==> src/rtl/dsp_operand_pipe_if.sv <==
// Operand pipeline signal bundle.
// Groups the per-slice operand inputs (direct/cascade operand, source select,
// valid, per-stage enables, clear, multiplier tap select) and the three operand
// outputs with their valids.
//   master : drives operands/controls, receives ACOUT/XMUX/AMULT/XVALID/MVALID
//   slave  : the operand pipeline itself
interface dsp_operand_pipe_if #(
    parameter int unsigned WIDTH = 30
);
    logic [WIDTH-1:0] A;
    logic [WIDTH-1:0] ACIN;
    logic             IN_SEL;
    logic             VALID_IN;
    logic [3:0]       CE;
    logic             CLR;
    logic [2:0]       MSEL;
    logic [WIDTH-1:0] ACOUT;
    logic [WIDTH-1:0] XMUX;
    logic [WIDTH-1:0] AMULT;
    logic             XVALID;
    logic             MVALID;

    modport master (
        output A, ACIN, IN_SEL, VALID_IN, CE, CLR, MSEL,
        input  ACOUT, XMUX, AMULT, XVALID, MVALID
    );

    modport slave (
        input  A, ACIN, IN_SEL, VALID_IN, CE, CLR, MSEL,
        output ACOUT, XMUX, AMULT, XVALID, MVALID
    );
endinterface

==> src/rtl/dsp_operand_pipe.sv <==
// Generalised operand input-register pipeline for a DSP slice port (A, B or D).
// Stage 0 is the combinational source select (direct A or cascade ACIN);
// stages 1..DEPTH are registers, each with its own clock enable and valid bit.
// Ports:
//   clk   rising-edge clock
//   RSTN  asynchronous active-low reset of all stages and valid bits
//   ifc   dsp_operand_pipe_if.slave:
//           A/ACIN operands, IN_SEL source select, VALID_IN qualifier,
//           CE per-stage enables (CE[k-1] gates stage k), CLR sync clear,
//           MSEL multiplier tap select (clamped to DEPTH);
//           ACOUT = tap(CASC_TAP), XMUX/XVALID = tap(DEPTH),
//           AMULT/MVALID = tap(min(MSEL,DEPTH))
module dsp_operand_pipe #(
    parameter int unsigned WIDTH    = 30,
    parameter int unsigned DEPTH    = 2,
    parameter int unsigned CASC_TAP = 2,
    parameter bit          CASC_EN  = 1'b1
) (
    input  logic               clk,
    input  logic               RSTN,
    dsp_operand_pipe_if.slave  ifc
);

    if (CASC_TAP > DEPTH) begin : g_bad_casc_tap
        $error("dsp_operand_pipe: CASC_TAP (%0d) exceeds DEPTH (%0d)", CASC_TAP, DEPTH);
    end

    // taps[0] is the combinational input; taps[k] is register stage k.
    logic [DEPTH:0][WIDTH-1:0] taps;
    logic [DEPTH:0]            vtaps;

    assign taps[0]  = (ifc.IN_SEL && CASC_EN) ? ifc.ACIN : ifc.A;
    assign vtaps[0] = ifc.VALID_IN;

    for (genvar k = 1; k <= DEPTH; k++) begin : g_stage
        logic [WIDTH-1:0] r;
        logic             v;

        always_ff @(posedge clk or negedge RSTN) begin
            if (!RSTN) begin
                r <= '0;
                v <= 1'b0;
            end else if (ifc.CLR) begin
                r <= '0;
                v <= 1'b0;
            end else if (ifc.CE[k-1]) begin
                r <= taps[k-1];
                v <= vtaps[k-1];
            end
        end

        assign taps[k]  = r;
        assign vtaps[k] = v;
    end

    // Multiplier tap: a priority chain where stage k wins once MSEL >= k.
    // The last link is taken for any MSEL >= DEPTH, which gives the clamp.
    int unsigned               msel_w;
    logic [DEPTH:0][WIDTH-1:0] mchain;
    logic [DEPTH:0]            mvchain;

    assign msel_w     = {29'd0, ifc.MSEL};
    assign mchain[0]  = taps[0];
    assign mvchain[0] = vtaps[0];

    for (genvar k = 1; k <= DEPTH; k++) begin : g_mtap
        assign mchain[k]  = (msel_w >= k) ? taps[k]  : mchain[k-1];
        assign mvchain[k] = (msel_w >= k) ? vtaps[k] : mvchain[k-1];
    end

    assign ifc.ACOUT  = taps[CASC_TAP];
    assign ifc.XMUX   = taps[DEPTH];
    assign ifc.XVALID = vtaps[DEPTH];
    assign ifc.AMULT  = mchain[DEPTH];
    assign ifc.MVALID = mvchain[DEPTH];

    // CE bits above DEPTH, and clk/RSTN/CLR when DEPTH=0, have no function.
    logic unused_inputs;
    assign unused_inputs = ^{clk, RSTN, ifc.CLR, ifc.CE};

endmodule
==> src/flat_wrapper.sv <==
// flat-port wrapper written by rule: the top's interface ports become plain ports
module dsp_operand_pipe_flat 
#(
    parameter int unsigned WIDTH    = 30,
    parameter int unsigned DEPTH    = 2,
    parameter int unsigned CASC_TAP = 2,
    parameter bit          CASC_EN  = 1'b1
)
  (clk, RSTN, ifc_A, ifc_ACIN, ifc_IN_SEL, ifc_VALID_IN, ifc_CE, ifc_CLR, ifc_MSEL, ifc_ACOUT, ifc_XMUX, ifc_AMULT, ifc_XVALID, ifc_MVALID);
  dsp_operand_pipe_if #(.WIDTH(WIDTH)) ifc_i ();
  input  logic clk;
  input  logic RSTN;
  input wire logic [$bits(ifc_i.A)-1:0] ifc_A;
  input wire logic [$bits(ifc_i.ACIN)-1:0] ifc_ACIN;
  input wire logic [$bits(ifc_i.IN_SEL)-1:0] ifc_IN_SEL;
  input wire logic [$bits(ifc_i.VALID_IN)-1:0] ifc_VALID_IN;
  input wire logic [$bits(ifc_i.CE)-1:0] ifc_CE;
  input wire logic [$bits(ifc_i.CLR)-1:0] ifc_CLR;
  input wire logic [$bits(ifc_i.MSEL)-1:0] ifc_MSEL;
  output wire logic [$bits(ifc_i.ACOUT)-1:0] ifc_ACOUT;
  output wire logic [$bits(ifc_i.XMUX)-1:0] ifc_XMUX;
  output wire logic [$bits(ifc_i.AMULT)-1:0] ifc_AMULT;
  output wire logic [$bits(ifc_i.XVALID)-1:0] ifc_XVALID;
  output wire logic [$bits(ifc_i.MVALID)-1:0] ifc_MVALID;
  assign ifc_i.A = ifc_A;
  assign ifc_i.ACIN = ifc_ACIN;
  assign ifc_i.IN_SEL = ifc_IN_SEL;
  assign ifc_i.VALID_IN = ifc_VALID_IN;
  assign ifc_i.CE = ifc_CE;
  assign ifc_i.CLR = ifc_CLR;
  assign ifc_i.MSEL = ifc_MSEL;
  assign ifc_ACOUT = ifc_i.ACOUT;
  assign ifc_XMUX = ifc_i.XMUX;
  assign ifc_AMULT = ifc_i.AMULT;
  assign ifc_XVALID = ifc_i.XVALID;
  assign ifc_MVALID = ifc_i.MVALID;
  dsp_operand_pipe #(.WIDTH(WIDTH), .DEPTH(DEPTH), .CASC_TAP(CASC_TAP), .CASC_EN(CASC_EN)) u_core (.clk(clk), .RSTN(RSTN), .ifc(ifc_i));
endmodule
==> config.mk <==
export PLATFORM = asap7
export DESIGN_NAME = dsp_operand_pipe_flat
export DESIGN_NICKNAME = d
export VERILOG_FILES = /design/src/rtl/dsp_operand_pipe_if.sv /design/src/rtl/dsp_operand_pipe.sv /design/src/flat_wrapper.sv
export SDC_FILE = /design/constraint.sdc
export NUM_CORES = 1
export LEC_CHECK = 0
export ABC_AREA = 1
export BUFFER_PORTS_ARGS = -buffer_cell BUFx2_ASAP7_75t_R
export CORE_MARGIN = 2
export CORE_UTILIZATION = 40
export CORNER = WC
export CTS_CLUSTER_DIAMETER = 30
export CTS_CLUSTER_SIZE = 14
export DETAILED_ROUTE_END_ITERATION = 6
export PLACE_DENSITY_LB_ADDON = 0.05
export SLEW_MARGIN = 0
export SYNTH_ARGS = -nofsm -noshare
export SYNTH_HDL_FRONTEND = slang
export SYNTH_SLANG_ARGS = --single-unit
==> constraint.sdc <==
# times in ps, capacitances in fF
create_clock -name clk -period 185 [get_ports clk]
set_input_delay 27.75 -clock clk [delete_from_list [all_inputs] [get_ports clk]]
set_output_delay 27.75 -clock clk [all_outputs]
set_load 0.5 [all_outputs]
# [After elaboration in Yosys (flattened, before gate mapping)]
# Cells that the tools add are included.
[word_totals] output_inout_bits=92 regBits=62 word_cells=21 inputBits=72
[classes] reduce_logical=2 n_lt_le_gt_ge=2 muxes=13
[op_table] op="30-bit 2-to-1 mux" n=7
[op_table] op="1-bit 2-to-1 mux" n=6
[op_table] op="2-bit nonzero test" n=2
[op_table] op="3-bit by 1-bit greater-or-equal comparator with 1-bit output (second input constant)" n=1
[op_table] op="3-bit by 2-bit greater-or-equal comparator with 1-bit output (second input constant)" n=1

# [Depth between registers and ports, before layout]
# Gate-level depths: netlist of the first run.
[depth] ltp_word=3 depth_mapped=5 ltp_nobuf=4

# [Worst setup path after synthesis of the first run]
# No wires, ideal clock.
[synth_path] kind="input -> register" from="in ifc_CE[1]" to="reg u_core.g_stage[2].r[10] (netlist: u_core.ifc.ACOUT[10])" required_ps=146.2 slack_ps=-12.8 arrival_time_ps=159.0 setup_ps=38.8 cell_stages=4 n_path_buf=1 path_cell_list="INVx1 -> BUFx3 -> OR3x1 -> OAI21x1"
[synth_via] elab_chain_len=1
[synth_rtl] element="start: declaration" line_no="flat_wrapper.sv:17" rtl="input wire logic [$bits(ifc_i.CE)-1:0] ifc_CE;"
[synth_rtl] element="2-bit nonzero test (no line)"
[synth_rtl] element="end signal: assignment" line_no="dsp_operand_pipe.sv:47" rtl="r <= taps[k-1];"
[synth_rtl] element="end: declaration" line_no="dsp_operand_pipe.sv:36" rtl="logic [WIDTH-1:0] r;"
# Every way passes these cells.
# A chain may end at the register's enable or synchronous reset.

# [Worst setup path in the final report of the first run]
[layout_path] from="reg u_core.g_stage[2].r[2] (netlist: u_core.ifc.ACOUT[2])" to="out ifc_AMULT[2]"
[layout_via] elab_chain_len=1
[layout_rtl] element="30-bit 2-to-1 mux" line_no="dsp_operand_pipe.sv:67" rtl="assign mchain[k] = (msel_w >= k) ? taps[k] : mchain[k-1];"
[layout_rtl] element="end: declaration" line_no="flat_wrapper.sv:22" rtl="output wire logic [$bits(ifc_i.AMULT)-1:0] ifc_AMULT;"
# Every way passes these cells.

==> out/results.tsv, run 1 <==
metric	value	unit
DP Wirelength	1580	um
CTS tree	built	
synth top area cells	DFFASRHQNx1 (32%), OAI21x1 (19%), NAND2x2 (10%)	
max_cap viols	0	
Synth top area share	32.2	%
slowest CP cell	DFFASRHQNx1	
IO Pins	164	
die width	17.5	um
Static Leak	1.50	uW
peak supply drop	0.00338	V
CORE AREA	178	um^2
fmax	3150	MHz
RSZ-0062 raised after global routing	yes	
Root Buffer Master	BUFx4	
Synth-to-Final Area Change	49.7	%
M3 routed WL	1000	um
drt initial violations	88	
Finished Core Util	61.5	%
placed cell area	93.6	um^2
Clock Skew	5.19	ps
Cell Area, Synth	73.1	um^2
die height	17.5	um
drt total wl	2130	um
DR WL/cell	1.96	um
fin. max-slew vios	0	
grt ovf	0	
Tightest Pin Transition	121	ps
clock buffer count from CTS	9	
Nets	1057	
critical path, cell by cell	AO21x1 > OAI21x1 > BUFx3	
pwr dens	7360	nW/um^2
Detailed Routing Iterations Pass 1	3	
Finish-stage setup viols	154	
Buffers on Ports	161	
post-route ant nets	0	
register area share after synthesis	32.2	%
worst-case clock buffer depth	2	
average size of a mapped cell	0.122	um^2
DRT M2 WL	781	um
final hold viol count	0	
Final Cycle Share	172	%
synth warn	1	
clock-pin slew on the worst setup and hold paths	30	ps
Worst Setup End Kind	output port	
gr usage total	8.47	%
first-pass GRT wire length	3320	um
Worst Path Required	157	ps
post-route design area	109	um^2
WL M4	242	um
Worst-Skew Late Latency	89	ps
Final Non-Filler Cells	1086	
Starting Density	41.1	%
crit path max fanout	3	
die area	307	um^2
largest stage delay on the critical path	111	ps
flops & latches, synth	62	
Worst Setup Path Type	reg2out	
crit path DAT	290	ps
Post-Place Cells	949	
# rows	49	
Hold/Removal Path Class	in2reg	
share of layout cells above drive strength 1	50.5	%
largest net degree at the start of global routing	25	
Worst setup SP type	flip-flop	
failing checks	setup timing	
H-tree depth	3	
post-route setup slack	-133	ps
clk sinks	62	
Synth cell types	19	
setup TNS	-12150	ps
Synth Instances	600	
Worst R2R Path Depth	6	
clock period minus worst slack	318	ps
Design Power	805	uW
Slew headroom	62.1	%
WHS Path Cells	5	
status	complete, but fails checks	
vias per inst	6.07	
GP Congestion	0.551	
total number of vias	6595	
vias in the first global route	6389	
ant diodes	0	
DRC Markers	0	
dominant cell type by area after synthesis	DFFASRHQNx1	
-- worst max-delay path: cells and delay by family (launching register included) --
| kind | cells | cell delay, ps |
|---|---|---|
| DFF | 1 | 111 |
| AOI/OAI and AO/OA | 2 | 61 |
| buffers and inverters | 1 | 29 |
-- flip-flops by register name, summed over array words and instances, names as in the netlist --
signal	cells
u_core.g_stage.v	1
u_core.ifc.ACOUT	30
u_core.g_stage.r	30
u_core.ifc.XVALID	1
-- what timing repair did --
action / 4_1_cts / 5_1_grt
gates resized for setup: 223 / 66
pin swaps: 49 / 20
hold endpoints to repair: 45 / 4
setup buffers: 58 / 41
hold buffers: 55 / 4
endpoints found under the setup margin: 154 / 154
-- cell usage after synthesis --
cell	count
AO21x1	30
AOI21x1	31
BUFx12f	3
BUFx2	39
BUFx3	16
BUFx4f	1
BUFx6f	8
DFFASRHQNx1	62
INVx1	125
INVx2	1
INVx3	2
NAND2x1	71
NAND2x2	52
NOR2x1	1
NOR2x2	2
OA21x2	1
OAI21x1	122
OR3x1	32
TIEHIx1	1
-- stage by stage --
| stage | hold WS [ps] | worst slack (ps) |
|---|---|---|
| 6_report | 5.57 | -133 |
| 3_3_place_gp | 48.0 | -81.2 |
| 5_1_grt | 1.84 | -150 |
| 4_1_cts | 0.118 | -138 |
| 2_1_floorplan | -0.498 | -9.40 |
| 3_5_place_dp | 46.5 | -85.9 |
-- cells in the final DEF (no fill, tap or decap), types with 39 or more instances in the layout --
cell	n
BUFx2	155
BUFx3	169
BUFx6f	56
DFFASRHQNx1	62
INVx1	87
INVx2	39
NAND2x1	62
NAND2x2	61
OAI21x1	122
TIEHIx1	62
-- report_power, final --
group / switching [uW] / internal, uW
logic: 169 / 165
clock network: 108 / 132
registers: 11.1 / 217
-- cells by family (layout without fill, tap and decap cells) --
| kind of cell | count (synthesis) | in the layout | synth area share (%) |
|---|---|---|---|
| AOI/OAI and AO/OA | 184 | 184 | 28.2 |
| buffers and inverters | 195 | 522 | 16.4 |
| DFF | 62 | 62 | 32.2 |
| other | 1 | 62 | 0.0599 |
| and+or+nand+nor | 158 | 158 | 23.2 |
-- area by class of cell --
type                            instances  area [um^2]
Timing Repair Buffer                  380         34.3
Multi-Input combinational cell        342         38.1
Inverter                              128         6.24
Clock buffer                           14         1.72
Tap cell                               98         2.86
Fill cell                            1043         68.5
Sequential cell                        62         23.5
Tie cell                               62         2.71
-- per-layer routing --
metal  vias up  share of wire [%]  global-route usage (%)
M1        2529                  -                       -
M2        3548                 37                    18.5
M3         420                 47                    16.7
M4          98                 11                    3.60
M5           0                4.7                    2.66
M6           0                  0                       0
M7           -                  0                       0
-- final timing paths --
check                                              from                      end  slack (ps)
min in group asynchronous                          RSTN  u_core.g_stage[1].r[12]          14
worst max-delay path                u_core.ifc.ACOUT[2]             ifc_AMULT[2]        -133
worst min-delay path                       ifc_ACIN[20]  u_core.g_stage[1].r[20]           6
worst max register to register  u_core.g_stage[1].r[23]  u_core.g_stage[1].r[23]         -67
worst min register to register  u_core.g_stage[1].r[25]     u_core.ifc.ACOUT[25]          94
max in group asynchronous                          RSTN   u_core.g_stage[1].r[1]         104
Note: power is estimated with default switching activity, not from simulation.
==> inputs of run 2 (changes only) <==
--- a/config.mk
+++ b/config.mk
@@ -14,6 +14,7 @@
 export CTS_CLUSTER_SIZE = 14
 export DETAILED_ROUTE_END_ITERATION = 6
 export PLACE_DENSITY_LB_ADDON = 0.05
+export SETUP_SLACK_MARGIN = 30.0
 export SLEW_MARGIN = 0
 export SYNTH_ARGS = -nofsm -noshare
 export SYNTH_HDL_FRONTEND = slang
==> out/results.tsv, run 2 (same netlist as run 1, synthesis figures left out) <==
metric	value	unit
gr usage total	8.36	%
Reg2Reg Setup Slack	-73	ps
Top Metal Used	M5	
worst hold slack	-8.44	ps
die width	17.5	um
H-tree depth	3	
DP Wirelength	1640	um
largest net degree at the start of global routing	21	
Static Leak	1.55	uW
grt ovf	0	
GP Congestion	0.565	
# rows	49	
Slew headroom	69.7	%
crit path max fanout	3	
first-pass GRT wire length	3250	um
Nets	1036	
max_cap viols	0	
fmax	3090	MHz
DRT M2 WL	795	um
clock buffer count from CTS	9	
DR WL/cell	1.98	um
IO Pins	164	
commonest cells after routing, fill and taps aside	BUFx3 (175), OAI21x1 (122), BUFx2 (109)	
fillers	1026	
placed cell area	93.9	um^2
ant diodes	0	
RSZ-0062 raised after global routing	yes	
crit path DAT	295	ps
final hold viol count	27	
pwr dens	7420	nW/um^2
drt total wl	2110	um
total number of vias	6359	
CORE AREA	178	um^2
Place WS	-77.1	ps
post-route ant nets	0	
post-route setup slack	-138	ps
Final Cycle Share	175	%
DRC Markers	0	
Final Non-Filler Cells	1066	
Detailed Routing Iterations Pass 1	4	
clock period minus worst slack	323	ps
Finished Core Util	61.5	%
status	complete, but fails checks	
post-route design area	109	um^2
clock-pin slew on the worst setup and hold paths	31	ps
Worst setup SP type	flip-flop	
clk sinks	62	
Hold/Removal Path Class	in2reg	
Synth-to-Final Area Change	49.8	%
failing checks	hold timing, setup timing	
die height	17.5	um
CTS tree	built	
most common cell after layout, fill and taps aside	BUFx3	
Post-Place Cells	951	
Buffers on Ports	161	
worst-case clock buffer depth	2	
drt initial violations	76	
fin. max-slew vios	0	
Starting Density	41.1	%
Clock Skew	5.53	ps
peak supply drop	0.00290	V
Finish-stage setup viols	154	
die area	307	um^2
Tightest Pin Transition	97.1	ps
M3 routed WL	1020	um
Worst Setup Path Type	reg2out	
Root Buffer Master	BUFx4	
vias per inst	5.97	
WL M4	203	um
share of layout cells above drive strength 1	49.1	%
Worst Path Required	157	ps
Worst-Skew Late Latency	90	ps
Worst Setup End Kind	output port	
vias in the first global route	6213	
run 2: final timing paths:
check | from | to | cells past startpoint
max in group asynchronous | RSTN | u_core.g_stage[1].r[14] | 4
worst max-delay path | u_core.g_stage[1].v | ifc_MVALID | 3
worst min register to register | u_core.g_stage[1].r[18] | u_core.ifc.ACOUT[18] | 2
min in group asynchronous | RSTN | u_core.ifc.ACOUT[27] | 4
worst min-delay path | ifc_A[8] | u_core.g_stage[1].r[8] | 5
worst max register to register | u_core.g_stage[1].r[8] | u_core.g_stage[1].r[8] | 6
run 2: area by class of cell:
cell class              instances  area (um^2)  area share, %
inverters                     128         6.18           5.65
clock buffers                  15         1.76           1.61
tie cells                      62         2.71           2.48
repair buffers                359         34.3           31.4
multi-input cells             342         38.1           34.8
flip-flops and latches         62         23.5           21.5
well taps                      98         2.86           2.61
run 2: report_power, final:
| part | internal, uW | switching [uW] | leakage (uW) | total, uW |
|---|---|---|---|---|
| combinational | 172 | 170 | 1.40 | 343 |
| clock | 133 | 108 | 0.0299 | 241 |
| sequential | 217 | 11.0 | 0.122 | 228 |
run 2: worst max-delay path, stage by stage (launching register included):
cell         delay [ps]
DFFASRHQNx1         107
OA21x2               46
AOI21x1              21
BUFx3                30
run 2: what timing repair did:
action | CTS | global route
endpoints found under the setup margin | 154 | 154
endpoints found under the hold margin | 92 | 29
pin swaps | 62 | 13
hold buffers | 7 | 1
gates resized for setup | 222 | 61
setup buffers | 64 | 31
run 2: routing by layer:
| metal | vias to the layer above | global-route usage [%] |
|---|---|---|
| M1 | 2488 | - |
| M6 | 0 | 0 |
| M2 | 3430 | 17.9 |
| M5 | 0 | 2.39 |
| M7 | - | 0 |
| M4 | 95 | 3.27 |
| M3 | 346 | 17.1 |
run 2: stage by stage:
step | TNS [ps] | power, uW
detailed placement | -5781 | 503
CTS | -12519 | 792
global route | -14539 | 843
finish | -12927 | 812
global placement | -5659 | 501
floorplan | -253 | 409
==> inputs of run 3 (changes only) <==
--- a/config.mk
+++ b/config.mk
@@ -8,12 +8,13 @@
 export ABC_AREA = 1
 export BUFFER_PORTS_ARGS = -buffer_cell BUFx2_ASAP7_75t_R
 export CORE_MARGIN = 2
-export CORE_UTILIZATION = 40
+export CORE_UTILIZATION = 49
 export CORNER = WC
 export CTS_CLUSTER_DIAMETER = 30
 export CTS_CLUSTER_SIZE = 14
 export DETAILED_ROUTE_END_ITERATION = 6
 export PLACE_DENSITY_LB_ADDON = 0.05
+export REMOVE_ABC_BUFFERS = 1
 export SETUP_SLACK_MARGIN = 30.0
 export SLEW_MARGIN = 0
 export SYNTH_ARGS = -nofsm -noshare
==> out/results.tsv, run 3 (same netlist as run 1, synthesis figures left out) <==
metric	value	unit
status	complete, but fails checks	
failing checks	hold timing, setup timing	
die width	16.2	um
Hold Path End	u_core.g_stage[1].r[8]	
critical path depth	4	
Nets	1025	
max_cap viols	0	
CORE AREA	144	um^2
Worst Setup End Kind	output port	
Worst setup SP type	flip-flop	
# rows	44	
DP Wirelength	1570	um
clock buffer count from CTS	9	
Final Cycle Share	171	%
Starting Density	50.6	%
Worst Path Required	157	ps
Buffers on Ports	161	
Worst R2R Path Depth	7	
crit path DAT	289	ps
r2r startpoint	u_core.g_stage[1].r[21]	
GP Congestion	0.565	
grt ovf	0	
family with the most delay on the worst path	flip-flops	
DR WL/cell	1.91	um
first-pass GRT wire length	3110	um
post-route design area	108	um^2
vias in the first global route	6137	
fin. max-slew vios	0	
Worst Hold Launch	ifc_A[8]	
Slew headroom	67.0	%
Place WS	-83.0	ps
pwr dens	7390	nW/um^2
Clock Skew	4.38	ps
register area	23.5	um^2
Finish-stage setup viols	151	
clock-pin slew on the worst setup and hold paths	30	ps
fillers	798	
Synth-to-Final Area Change	47.5	%
Worst Setup Path Type	reg2out	
final hold viol count	27	
gr usage total	9.17	%
clock period minus worst slack	317	ps
reg-to-reg endpoint	u_core.g_stage[1].r[21]	
Detailed Routing Iterations Pass 1	4	
largest net degree at the start of global routing	23	
critical path, cell by cell	INVx2 > OAI21x1 > OAI21x1 > BUFx3	
CP Buf/Inv Count	2	
post-route ant nets	0	
Worst-Skew Late Latency	91	ps
share of layout cells above drive strength 1	48.3	%
Design Power	796	uW
CTS tree	built	
most common cell after layout, fill and taps aside	BUFx3	
post-route setup slack	-132	ps
CP most frequent cell	OAI21x1	
DRC Markers	0	
drt initial violations	92	
die height	16.2	um
worst hold slack	-7.77	ps
IO Pins	164	
clk sinks	62	
commonest cells after routing, fill and taps aside	BUFx3 (173), OAI21x1 (122), BUFx2 (105)	
crit path max fanout	2	
H-tree depth	3	
Hold/Removal Path Class	in2reg	
crit path launch	u_core.g_stage[1].r[8]	
Static Leak	1.52	uW
area of the multi-input gates	37.9	um^2
die area	263	um^2
Tightest Pin Transition	106	ps
slowest CP cell	DFFASRHQNx1	
placed cell area	93.5	um^2
WHS Path Cells	5	
drt total wl	1990	um
Root Buffer Master	BUFx4	
peak supply drop	0.00311	V
Reg2Reg Setup Slack	-90	ps
largest stage delay on the critical path	107	ps
RSZ-0062 raised after global routing	yes	
ant diodes	0	
worst-case clock buffer depth	2	
fmax	3160	MHz
total number of vias	6378	
vias per inst	6.10	
-- run 3: tightest hold or removal path, stage by stage --
cell     delay [ps]
BUFx2            23
INVx1            14
NAND2x2          14
NAND2x1          16
OAI21x1          14
-- run 3: timing repair --
action,in CTS,in global routing
hold buffers,5,1
pin swaps,66,17
gates resized for setup,207,62
hold endpoints to repair,59,29
setup endpoints to repair,154,154
setup buffers,45,43
-- run 3: final cells by class --
type,count,share of cell area [%]
tap,88,2.38
timing repair buffer,348,30.8
clock buffer,15,1.57
inverter,128,5.75
sequential,62,21.8
tie,62,2.52
multi-input combinational,342,35.2
-- run 3: per-layer routing --
metal  wire, um  up-vias  track usage [%]
M1            -     2466                -
M2          647     3366             18.7
M3          988      453             18.9
M4          255       93             3.70
M5          102        0             3.34
M6            0        0                0
M7            0        -                0
-- run 3: worst max path at each step --
stage | slack (ps) | endpoint
finish | -132 | ifc_AMULT[8]
global route | -148 | ifc_AMULT[2]
floorplan | -190 | u_core.ifc.ACOUT[0]
CTS | -136 | ifc_AMULT[12]
global placement | -80 | ifc_AMULT[3]
detailed placement | -83 | ifc_AMULT[4]
-- run 3: where the power goes --
group | total [uW] | internal, uW | switching, uW
registers | 229 | 217 | 11.6
logic | 334 | 166 | 167
clock network | 233 | 126 | 107
-- run 3: metrics by stage --
stage / std cells / util [%] / setup TNS, ps / hold slack, ps
after floorplan: 594 / - / -11095 / -0.498
after global placement: 940 / 64.8 / -5506 / 40.8
after detailed placement: 940 / 64.8 / -5728 / 40.6
after CTS: 1001 / 71.2 / -12005 / -10.1
after global routing: 1045 / 74.7 / -14191 / -12.7
final: 1045 / 74.7 / -12528 / -7.77
